## src/rtl/load_store_unit.sv

```systemverilog
// Load/store unit: turns one decoded load or store into a single data-memory
// request, with byte/half lane steering, load extension and an ack timeout.
module load_store_unit #(
  parameter int unsigned TIMEOUT = 16
) (
  input  logic        clk_i,
  input  logic        rst_i_l,
  input  logic        mem_rd_w_i_h,
  input  logic        mem_wr_w_i_h,
  input  logic [2:0]  funct3_w_i,
  input  logic [31:0] addr_w_i,
  input  logic [31:0] wdata_w_i,
  output logic [31:0] rdata_w_o,
  output logic        stall_w_o_h,
  output logic        err_w_o_h,
  output logic        dmem_req_w_o_h,
  output logic        dmem_we_w_o_h,
  output logic [31:0] dmem_addr_w_o,
  output logic [3:0]  dmem_be_w_o,
  output logic [31:0] dmem_wdata_w_o,
  input  logic [31:0] dmem_rdata_w_i,
  input  logic        dmem_ack_w_i_h,
  output logic [1:0]  state_dbg_o
);
  // dmem handshake: dmem_req is held with stable addr/be/wdata/we until a
  // single-cycle dmem_ack; the access completes on the cycle ack is seen.
  typedef enum logic [1:0] {S_IDLE, S_REQ, S_DONE, S_ERR} state_t;

  state_t      state_q, state_d;
  logic [7:0]  cnt_q, cnt_d;
  logic [31:0] addr_q, addr_d;
  logic [31:0] wdata_q, wdata_d;
  logic [2:0]  funct3_q, funct3_d;
  logic        we_q, we_d;
  logic [31:0] rdata_q, rdata_d;

  logic        f3_ok, misaligned, illegal;
  logic [31:0] lane;
  logic [31:0] load_ext;

  always_comb begin
    f3_ok = 1'b0;
    case (funct3_w_i)
      3'b000, 3'b001, 3'b010: f3_ok = 1'b1;
      3'b100, 3'b101:         f3_ok = mem_rd_w_i_h;
      default:                f3_ok = 1'b0;
    endcase
  end

  assign misaligned = ((funct3_w_i[1:0] == 2'b01) && addr_w_i[0]) ||
                      ((funct3_w_i[1:0] == 2'b10) && (addr_w_i[1:0] != 2'b00));
  assign illegal    = (mem_rd_w_i_h && mem_wr_w_i_h) || !f3_ok || misaligned;

  // Shift the addressed lane down to bit 0 before extension.
  assign lane = dmem_rdata_w_i >> {addr_q[1:0], 3'b000};

  always_comb begin
    load_ext = dmem_rdata_w_i;
    case (funct3_q)
      3'b000:  load_ext = {{24{lane[7]}}, lane[7:0]};
      3'b001:  load_ext = {{16{lane[15]}}, lane[15:0]};
      3'b100:  load_ext = {24'd0, lane[7:0]};
      3'b101:  load_ext = {16'd0, lane[15:0]};
      default: load_ext = dmem_rdata_w_i;
    endcase
  end

  always_comb begin
    state_d  = state_q;
    cnt_d    = cnt_q;
    addr_d   = addr_q;
    wdata_d  = wdata_q;
    funct3_d = funct3_q;
    we_d     = we_q;
    rdata_d  = rdata_q;
    case (state_q)
      S_IDLE: begin
        cnt_d = 8'd0;
        if (mem_rd_w_i_h || mem_wr_w_i_h) begin
          if (illegal) begin
            state_d = S_ERR;
          end else begin
            addr_d   = addr_w_i;
            wdata_d  = wdata_w_i;
            funct3_d = funct3_w_i;
            we_d     = mem_wr_w_i_h;
            state_d  = S_REQ;
          end
        end
      end
      S_REQ: begin
        if (dmem_ack_w_i_h) begin
          rdata_d = we_q ? 32'd0 : load_ext;
          cnt_d   = 8'd0;
          state_d = S_DONE;
        end else if (cnt_q == 8'(TIMEOUT - 1)) begin
          cnt_d   = 8'd0;
          state_d = S_ERR;
        end else begin
          cnt_d = cnt_q + 8'd1;
        end
      end
      S_DONE:  state_d = S_IDLE;
      S_ERR:   state_d = S_IDLE;
      default: state_d = S_IDLE;
    endcase
  end

  always_ff @(posedge clk_i) begin
    if (!rst_i_l) begin
      state_q  <= S_IDLE;
      cnt_q    <= 8'd0;
      addr_q   <= 32'd0;
      wdata_q  <= 32'd0;
      funct3_q <= 3'd0;
      we_q     <= 1'b0;
      rdata_q  <= 32'd0;
    end else begin
      state_q  <= state_d;
      cnt_q    <= cnt_d;
      addr_q   <= addr_d;
      wdata_q  <= wdata_d;
      funct3_q <= funct3_d;
      we_q     <= we_d;
      rdata_q  <= rdata_d;
    end
  end

  logic in_req;
  assign in_req = (state_q == S_REQ);

  always_comb begin
    dmem_be_w_o    = 4'b0000;
    dmem_wdata_w_o = 32'd0;
    if (in_req) begin
      case (funct3_q[1:0])
        2'b00: begin
          dmem_be_w_o    = 4'b0001 << addr_q[1:0];
          dmem_wdata_w_o = {4{wdata_q[7:0]}};
        end
        2'b01: begin
          dmem_be_w_o    = addr_q[1] ? 4'b1100 : 4'b0011;
          dmem_wdata_w_o = {2{wdata_q[15:0]}};
        end
        default: begin
          dmem_be_w_o    = 4'b1111;
          dmem_wdata_w_o = wdata_q;
        end
      endcase
    end
  end

  // Stall is combinational in IDLE so the pipeline freezes on the request cycle.
  assign stall_w_o_h    = rst_i_l && (in_req ||
                          ((state_q == S_IDLE) && (mem_rd_w_i_h || mem_wr_w_i_h)));
  assign err_w_o_h      = (state_q == S_ERR);
  assign rdata_w_o      = (state_q == S_DONE) ? rdata_q : 32'd0;
  assign dmem_req_w_o_h = in_req;
  assign dmem_we_w_o_h  = in_req && we_q;
  assign dmem_addr_w_o  = in_req ? {addr_q[31:2], 2'b00} : 32'd0;
  assign state_dbg_o    = state_q;
endmodule

```

## config.mk

```make
export PLATFORM = asap7
export DESIGN_NAME = load_store_unit
export DESIGN_NICKNAME = d
export VERILOG_FILES = /design/src/rtl/load_store_unit.sv
export SDC_FILE = /design/constraint.sdc
export NUM_CORES = 1
export LEC_CHECK = 0
export BUFFER_PORTS_ARGS = -buffer_cell BUFx2_ASAP7_75t_R
export CAP_MARGIN = 20
export CELL_PAD_IN_SITES_DETAIL_PLACEMENT = 0
export CELL_PAD_IN_SITES_GLOBAL_PLACEMENT = 1
export CORE_AREA = 1.2 1.2 16.9 17.1
export CORNER = BC
export DETAILED_ROUTE_END_ITERATION = 12
export DIE_AREA = 0 0 18.1 18.3
export PLACE_DENSITY_LB_ADDON = 0.2
export SYNTH_ARGS = -nofsm -noshare
export SYNTH_HDL_FRONTEND = slang
export SYNTH_SLANG_ARGS = --single-unit
```

## constraint.sdc

```tcl
# times in ps, capacitances in fF
create_clock -name clk_i -period 198 [get_ports clk_i]
set_clock_uncertainty 10 [all_clocks]
set_input_delay 19.8 -clock clk_i [delete_from_list [all_inputs] [get_ports clk_i]]
set_output_delay 19.8 -clock clk_i [all_outputs]
set_load 0.5 [all_outputs]
```

==> metrics.cfg, run 1 <==
[logic_synthesis]
yosys_most_used_dff=DFFHQNx1
ys_seq_elements=110
yosys.area_share.simple_pct=26.26
ys_seq_area_share_pct=38.04
syn_area_per_cell_um2=0.1295
ys_types=32
syn-cell-area_um2=84.33
ys_warn_count=1
synthAdderAreaFrac_pct=0
syn_inst=651
synth-compound-area-share_pct=27.23
async_flop_share_pct=0
synth_comb_area_leader=compound AO/OA/AOI/OAI gates
synthXorXnorAreaFrac_pct=0.5705

[clock_tree]
cts-root-buf=BUFx4
cts_buffer_depth=2
clk_pin_slew_worst_paths_ps=24
cts_tree=built
clk-insertion-delay-late_ps=51
numCtsBuffers=9
cts_htree_levels=3
cts_sinks=110

[timing]
timing.final.ws_setup_ps=-30.92
fmax_ghz=4.368
period_needed_ps=228.9
worstMarginPinSlew_ps=101.0
drv_slew=0
period_share_pct=115.6
slew-limit-headroom_pct=68.42
rsz0062_at_grt=true
hold_viol_final=0
setup_violations=190

[placement]
post-place-ws_ps=-4.471
hpwlAfterDp_um=1857
io_buffer_count=207
gp_congestion=0.5783
placed_cells=960

[critical_path]
cp-end-kind=output port
crit_type=reg2out
critical_path_required_ps=168
critical_path.max_fanout=5
reg2reg_depth=9
startpoint_type=register
critPathArrivalTime_ps=199

[drt]
final_antenna_net_count=0
via_per_inst=6.646
wl_m4_um=276
m3_length_um=1413
dr.pass1.iters=4
drcViolationCount=0
drtIter0Drc=197
vias=8633
wl_m2_um=1024
wl_per_cell_um=2.196
drt-total-wl_um=2852

[global_route]
grt_pass1_wl_um=4026
grt_pass1_vias=7953
grt-ovfl-total=0
grt_max_degree=70
grt.total_usage_pct=9.334

[cells_and_area]
final_cells=1299
layout.nets=1282
n_antenna_cell=0
layout_common_cells=BUFx2 (441), DFFHQNx1 (108), OA211x2 (94)
fillCellCount=1216
final_common_cell=BUFx2
synthToLayoutAreaGrowth_pct=62.59
drive_gt1_share_pct=67.88

[power]
peakVddDrop_mv=5.941
power.density_nw_per_um2=16120
power_uw=2210
static-leakage-power_uw=0.09821

[die]
core_um2=244.4
dieHeight_um=18.30
die_w_um=18.10
initial_utilization_pct=34.51
num_rows=58
io_pins=210
dieArea_um2=331.2

[worst_hold_path]
whs_path_depth=4
min_path_type=in2reg

[status]
failed_checks=negative setup slack
status=finished with violations

[job]
drv_cap=0

[path summary, 6_finish.rpt]
check | start | endpoint | slack (ps)
min | wdata_w_i[26] | wdata_q[26] | 2
max reg2reg | state_dbg_o[0] | rdata_q[8] | -30
max | state_dbg_o[0] | dmem_wdata_w_o[28] | -31
min reg2reg | rdata_q[5] | rdata_q[5] | 35
[area by class of cell]
cell class	count	area [µm²]	area share, %
tie	2	0.08748	0.06380
clock buffer	13	1.575	1.148
inverter	37	1.808	1.319
multi-input combinational	443	48.67	35.50
tap	116	3.383	2.467
timing repair buffer	575	49.19	35.88
sequential	110	32.11	23.42
clock inverter	3	0.2916	0.2127
[report_power, final]
| part | switching, µW | leakage (µW) | total (µW) | internal [µW] |
|---|---|---|---|---|
| logic | 314 | 0.0786 | 742 | 428 |
| registers | 51.2 | 0.0181 | 966 | 915 |
| clock network | 294 | 0.00150 | 502 | 208 |
[metal layers]
metal / global-route usage [%] / vias to the layer above / part of all wire (%)
M1: - / 3359 / -
M2: 20.17 / 4582 / 36
M3: 18.93 / 562 / 50
M4: 2.958 / 130 / 9.7
M5: 3.414 / 0 / 4.8
M6: 0 / 0 / 0
M7: 0 / - / 0
[flip-flops by register name, indices dropped and copies added, names as in the netlist]
| signal | count |
|---|---|
| addr_q | 32 |
| cnt_q | 8 |
| funct3_q | 3 |
| rdata_q | 32 |
| state_dbg_o | 2 |
| wdata_q | 32 |
| we_q | 1 |
[cell usage after synthesis (2+ instances only)]
cell type  number  area (µm²)
AO221x1        24       3.499
OR4x1           4      0.4082
XOR2x2          2      0.3208
AOI21x1         5      0.5832
NAND2x1        96       8.398
AO32x1         15       1.750
OAI22x1         7       1.021
AND2x2         18       1.575
OR3x1           9      0.7873
INVx1          35       1.531
AND3x1         35       3.062
AO21x1         14       1.225
BUFx6f          4      0.5832
OA21x2         19       1.939
DFFHQNx1      110       32.08
BUFx3           8      0.6998
OR2x2          16       1.400
NOR2x1         63       5.511
OA211x2        94       10.96
BUFx2          44       3.208
AOI211x1        8       1.400
AND4x1          6      0.6124
BUFx4f          4      0.4666
OAI21x1         3      0.3499
[repair_timing]
action | CTS | global route
setup buffers | 14 | 7
endpoints found under the hold margin | 104 | 72
hold buffers | 202 | 72
pin swaps | 11 | 40
resized for setup | 116 | 96
cloned | 14 | 14
endpoints found under the setup margin | 124 | 192
[worst max-delay path: stages (launching register included)]
cell      delay (ps)
DFFHQNx2          48
INVx3              7
BUFx6f            13
NAND2x2           12
BUFx6f            18
BUFx12f           16
AOI211x1           8
BUFx2             18
[cells by family after synthesis]
| family | after synthesis |
|---|---|
| AO/OA/AOI/OAI | 190 |
| XOR/XNOR | 3 |
| buffers and inverters | 97 |
| flip-flops | 110 |
| other | 1 |
| AND/OR/NAND/NOR | 250 |
[metrics by stage]
step | utilization (%) | setup TNS (ps) | hold WS, ps | cell area (µm²)
6_report | 56.10 | -3134 | 1.569 | 137.1
5_1_grt | 56.10 | -4199 | 0.02866 | 137.1
4_1_cts | 51.23 | -2150 | -1.833 | 125.2
3_5_place_dp | 41.97 | -137.5 | 30.59 | 102.6
3_3_place_gp | 41.97 | -103.3 | 30.34 | 102.6
2_1_floorplan | - | -44.12 | 17.50 | 85.03
No activity file was read; power rests on OpenSTA's default activity.
==> run 2, diff against run 1 <==
==> constraint.sdc (replaced) <==
# times in ps, capacitances in fF
create_clock -name clk_i -period 270 [get_ports clk_i]
set_clock_uncertainty 10 [all_clocks]
set_input_delay 27 -clock clk_i [delete_from_list [all_inputs] [get_ports clk_i]]
set_output_delay 27 -clock clk_i [all_outputs]
set_load 0.5 [all_outputs]
==> run 2 against run 1 <==
Compared with the run above: the run now ends clean; first-iteration DRC count rose by 18%; die area unchanged; critical path depth shrank 2; power down 32%; non-clock buffer count is 157 lower; sequential share of layout area grew 4.2 points; clock power is 17% lower; worst hold slack improved by 2.0 ps; critical path type unchanged; highest routed layer unchanged.
==> metrics.cfg, run 2 (synthesized netlist as in run 1, its figures left out) <==
[critical_path]
r2r-end=addr_q[17]
cp_top_family=buffers and inverters
slowest_stage=DFFHQNx2
critPathArrivalTime_ps=222  ; +23 ps
crit_type=reg2out
slowest_delay_ps=61  ; +13 ps
path_buf_inv=3  ; -2
cp-end-kind=output port
critical_path_required_ps=233  ; +65 ps
reg2reg_slack_ps=46  ; +76 ps
cp.depth=5  ; -2
critical_path.max_fanout=26  ; +21
crit_end=dmem_wdata_w_o[22]
crit_chain=INVx1, BUFx4f, NAND2x1, OA211x2, BUFx2
startpoint_type=register
cp-startpoint=funct3_q[1]
reg2reg_depth=6  ; -3
worstReg2RegStart=state_dbg_o[0]

[clock_tree]
numCtsBuffers=9  ; unchanged
cts_htree_levels=3  ; unchanged
clk-insertion-delay-late_ps=51  ; about the same
cts-root-buf=BUFx4
cts_buffer_depth=2  ; unchanged
clk_pin_slew_worst_paths_ps=23  ; about the same
cts_sinks=110  ; unchanged
cts_tree=built

[cells_and_area]
final_common_cell=BUFx2
reg_top3=addr_q (32), rdata_q (32), wdata_q (32)
n_antenna_cell=0  ; unchanged
final_cells=1141  ; -12%
layout.nets=1125  ; -12%
synthToLayoutAreaGrowth_pct=37.88
drive_gt1_share_pct=57.76  ; -10 points
layout_common_cells=BUFx2 (398), DFFHQNx1 (109), NAND2x1 (94), OA211x2 (94), NOR2x1 (63)

[drt]
final_antenna_net_count=0  ; unchanged
wl_per_cell_um=2.169  ; -1.2%
vias=7706  ; -11%
drt-total-wl_um=2475  ; -13%
via_per_inst=6.754  ; +1.6%
m3_length_um=1168  ; -17%
drcViolationCount=0  ; unchanged
drtIter0Drc=232  ; +18%
dr.pass1.iters=4  ; unchanged
wl_m2_um=961  ; -6.2%
wl_m4_um=243  ; -12%

[timing]
drv_slew=0  ; unchanged
rsz0062_at_grt=false
worstMarginPinSlew_ps=147.5  ; +46.44 ps
fmax_ghz=3.866
period_needed_ps=258.6
hold_viol_final=0  ; unchanged
slew-limit-headroom_pct=53.91  ; -15 points
setup_violations=0  ; -100%
period_share_pct=95.80
timing.setup.tns_ps=0  ; +3134 ps

[worst_hold_path]
whs_path_depth=3  ; -1
min_path_type=in2reg

[power]
switching_share_pct=28.97  ; -0.83 points
peakVddDrop_mv=4.017  ; -32%
static-leakage-power_uw=0.07321  ; -25%
p_int_uw=1072  ; -31%
pwr-share-comb_pct=25.6  ; -8.0 points
power_frac_seq_pct=46.7  ; +3.0 points
p_switching_uw=437.3  ; -34%
power.density_nw_per_um2=12980  ; -19%
clkPwrFrac_pct=27.7  ; +5.0 points

[global_route]
grt_pass1_wl_um=3837  ; -4.7%
grt-ovfl-total=0  ; unchanged
grt_max_degree=57  ; -19%
grt_pass1_vias=7503  ; -5.7%
grt.total_usage_pct=8.859  ; -0.48 points

[die]
dieArea_um2=331.2  ; unchanged
dieHeight_um=18.30  ; unchanged
core_um2=244.4  ; unchanged
die_w_um=18.10  ; unchanged
io_pins=210  ; unchanged
initial_utilization_pct=34.51  ; unchanged
num_rows=58  ; unchanged

[placement]
placed_cells=936  ; -2.5%
gp_congestion=0.5457  ; -5.6%
hpwlAfterDp_um=1790  ; -3.6%
io_buffer_count=207  ; unchanged

[job]
drv_cap=0  ; unchanged

[status]
status=complete, no violations

-- run 2: cell count changes in the layout (fill, tap and decap cells not counted), moves of 18 or more --
cell,delta
BUFx3,-61
NAND2x1,+44
NAND2x2,-44
BUFx2,-43
BUFx6f,-32
BUFx12f,-18
-- run 2: repair_timing --
item / in CTS / in global routing
pin swaps: 0 / 0
setup buffers: 0 / 0
endpoints found under the hold margin: 102 / 0
setup endpoints to repair: 16 / 31
gates resized for setup: 3 / 4
hold buffers: 190 / 0
-- run 2: metal layers --
metal	GRT usage, %	vias to the layer above	share of wire (%)
M1	-	3044	-
M2	19.46	4085	39
M3	17.60	463	47
M4	3.445	114	9.8
M5	2.741	0	4.1
M6	0	0	0
M7	0	-	0
-- run 2: cell type report --
type | count | area [µm²]
Clock inverter | 2 | 0.2187
Tap cell | 116 | 3.383
Timing Repair Buffer | 418 | 31.10
Clock buffer | 13 | 1.983
Multi-Input combinational cell | 443 | 45.72
Tie cell | 2 | 0.08748
Inverter | 37 | 1.691
Sequential cell | 110 | 32.09
Fill cell | 1302 | 128.1
-- run 2: worst min-delay path by stage --
stage,start,to,slack [ps]
final,mem_wr_w_i_h,we_q,4
after global routing,mem_wr_w_i_h,we_q,0.4
after CTS,mem_wr_w_i_h,we_q,0.7
after detailed placement,rdata_q[1],rdata_q[1],34
after global placement,rdata_q[1],rdata_q[1],34
after floorplan,dmem_rdata_w_i[10],rdata_q[10],25
-- run 2: metrics by stage --
step           total power, µW  hold slack (ps)  util [%]  setup WS, ps  instance area, µm²
5_1_grt                   1550           0.4036     47.58        0.4322               116.3
4_1_cts                   1514           0.7097     47.54         1.646               116.2
3_3_place_gp              1052            33.50     40.93         36.63               100.0
2_1_floorplan            971.8            24.70         -         62.31               84.37
3_5_place_dp              1054            33.57     40.93         33.47               100.0
6_report                  1509            3.559     47.58         11.35               116.3
-- run 2: worst reg2reg max path, stage by stage (launching register included) --
cell and delay, ps:
DFFHQNx1 45, INVx2 8, AO21x1 18, OR5x2 45
BUFx6f 31, NAND2x1 39, OA211x2 22
-- run 2: power by group through the flow --
stage          Combinational, µW  Sequential [µW]  Clock (µW)
2_1_floorplan                247              725           0
6_report                     386              705         418
4_1_cts                      385              706         424
3_3_place_gp                 322              730           0
3_5_place_dp                 324              730           0
5_1_grt                      405              708         437
==> run 3, diff against run 2 <==
--- a/config.mk
+++ b/config.mk
@@ -13,6 +13,7 @@
 export CORNER = BC
 export DETAILED_ROUTE_END_ITERATION = 12
 export DIE_AREA = 0 0 18.1 18.3
+export MAX_ROUTING_LAYER = M5
 export PLACE_DENSITY_LB_ADDON = 0.2
 export SYNTH_ARGS = -nofsm -noshare
 export SYNTH_HDL_FRONTEND = slang
==> run 3 against run 2 <==
Compared with the run above: sequential power about the same; largest power group unchanged; core utilization grew 0.066 points; critical path depth is the same; sequential share of layout area about the same; maximum frequency down 0.40%; largest cell class unchanged; combinational power about the same; via count grew 0.23%; worst setup slack worse by 1.0 ps.
==> metrics.cfg, run 3 (synthesized netlist as in run 1, its figures left out) <==
[power]
clkPwrFrac_pct=26.8  ; -0.9 points
p_switching_uw=444.6  ; +1.7%
peakVddDrop_mv=4.430  ; +10%
p_int_uw=1045  ; -2.5%
power_frac_seq_pct=47.4  ; +0.7 points
power.density_nw_per_um2=12790  ; -1.4%
switching_share_pct=29.85  ; +0.88 points
static-leakage-power_uw=0.07302  ; -0.25%
pwr-share-comb_pct=25.9  ; +0.3 points

[critical_path]
cp-startpoint=funct3_q[1]
worstReg2RegStart=state_dbg_o[0]
startpoint_type=register
critical_path_required_ps=233  ; about the same
reg2reg_slack_ps=47  ; about the same
critPathArrivalTime_ps=223  ; about the same
critical_path.max_fanout=26  ; unchanged
crit_type=reg2out
cp-end-kind=output port
reg2reg_depth=6  ; unchanged

[die]
die_w_um=18.10  ; unchanged
initial_utilization_pct=34.51  ; unchanged
io_pins=210  ; unchanged
core_um2=244.4  ; unchanged
num_rows=58  ; unchanged
dieArea_um2=331.2  ; unchanged
dieHeight_um=18.30  ; unchanged

[clock_tree]
cts-root-buf=BUFx4
cts_sinks=110  ; unchanged
clk_pin_slew_worst_paths_ps=24  ; about the same
clk-insertion-delay-late_ps=52  ; about the same
cts_tree=built
numCtsBuffers=9  ; unchanged
cts_buffer_depth=2  ; unchanged
cts_htree_levels=3  ; unchanged

[timing]
rsz0062_at_grt=false
period_needed_ps=259.7  ; +1.047 ps
period_share_pct=96.18  ; +0.39 points
drv_slew=0  ; unchanged
slew-limit-headroom_pct=52.15  ; -1.8 points
timing.final.ws_setup_ps=10.30  ; -1.047 ps
timing.setup.tns_ps=0  ; unchanged
worstMarginPinSlew_ps=153.1  ; +5.634 ps
fmax_ghz=3.851  ; -0.40%
setup_violations=0  ; unchanged
hold_ws_ps=2.342  ; -1.217 ps
hold_viol_final=0  ; unchanged

[drt]
drt-total-wl_um=2474  ; about the same
final_antenna_net_count=0  ; unchanged
wl_per_cell_um=2.163  ; -0.30%
drcViolationCount=0  ; unchanged
drtIter0Drc=279  ; +20%
dr.pass1.iters=4  ; unchanged
via_per_inst=6.752  ; about the same
vias=7724  ; +0.23%

[global_route]
m3_usage_pct=17.05  ; -0.55 points
grt_max_degree=57  ; unchanged
grt_pass1_wl_um=3844  ; +0.18%
grt_pass1_vias=7413  ; -1.2%
grt-ovfl-total=0  ; unchanged
busiest_layer=M2
grt_use_m4_pct=2.934  ; -0.51 points
grt.total_usage_pct=11.59  ; +2.7 points
use_m2_pct=20.29  ; +0.83 points

[placement]
io_buffer_count=207  ; unchanged
gp_congestion=0.5990  ; +9.8%
hpwlAfterDp_um=1791  ; about the same
post-place-ws_ps=34.63  ; +1.155 ps

[cells_and_area]
reg_top3=addr_q (32), rdata_q (32), wdata_q (32)
synthToLayoutAreaGrowth_pct=38.07
layout_common_cells=BUFx2 (400), DFFHQNx1 (109), NAND2x1 (94), OA211x2 (94), NOR2x1 (63)
fillCellCount=1324  ; +1.7%
final_common_cell=BUFx2
n_antenna_cell=0  ; unchanged
drive_gt1_share_pct=57.88  ; +0.12 points
layout.nets=1127  ; +0.18%

[worst_hold_path]
hold_path_startpoint=mem_wr_w_i_h
min_path_type=in2reg
whs_path_depth=3  ; unchanged

[status]
status=complete, no violations

[job]
drv_cap=0  ; unchanged

[run 3: cell count changes in the layout (fill, tap and decap cells not counted)]
cell          before  now
BUFx10             1    0
BUFx12             0    1
BUFx2            398  400
BUFx24             2    1
BUFx4f             2    1
BUFx6f             3    4
CKINVDCx5p33       0    1
INVx3              1    2
[run 3: path summary, 6_finish.rpt]
check / end
hold reg to reg: rdata_q[4]
setup reg to reg: funct3_q[0]
setup / recovery: dmem_wdata_w_o[22]
hold / removal: we_q
[run 3: final cells by class]
class                      count  area, µm²  share of cell area [%]
clock buffer                  12      1.662                   1.427
clock inverter                 4     0.6124                  0.5259
inverter                      37      1.691                   1.453
multi-input combinational    443      45.72                   39.27
sequential                   110      32.09                   27.56
tap                          116      3.383                   2.905
tie                            2    0.08748                 0.07513
timing repair buffer         420      31.19                   26.78
[run 3: worst max-delay path, stage by stage (launching register included)]
cell and delay (ps):
DFFHQNx2 61, INVx1 23, BUFx4f 33, NAND2x1 9, OA211x2 28, BUFx2 14
[run 3: repair_timing]
action / in CTS / in global routing
setup endpoints to repair: 14 / 39
pin swaps: 0 / 0
resized for setup: 1 / 4
hold endpoints to repair: 102 / 1
hold buffers: 191 / 1
setup buffers: 0 / 0
[run 3: power by group through the flow]
stage	sequential, µW	combinational, µW	clock, µW
5_1_grt	709	404	419
4_1_cts	705	385	403
6_report	705	386	398
3_3_place_gp	730	322	0
2_1_floorplan	725	247	0
3_5_place_dp	730	324	0
[run 3: routing by layer]
layer / part of all wire [%] / wire length, µm
M7: 0 / 0
M4: 8.8 / 217
M3: 46 / 1144
M2: 40 / 986
M5: 5.0 / 124
M6: 0 / 0
[run 3: metrics by stage]
stage	power (µW)	instances	utilization, %	cell area, µm²
floorplan	971.8	652	-	84.37
global placement	1052	936	40.93	100.0
detailed placement	1054	936	40.93	100.0
CTS	1494	1143	47.57	116.2
global route	1532	1144	47.64	116.4
finish	1490	1144	47.64	116.4
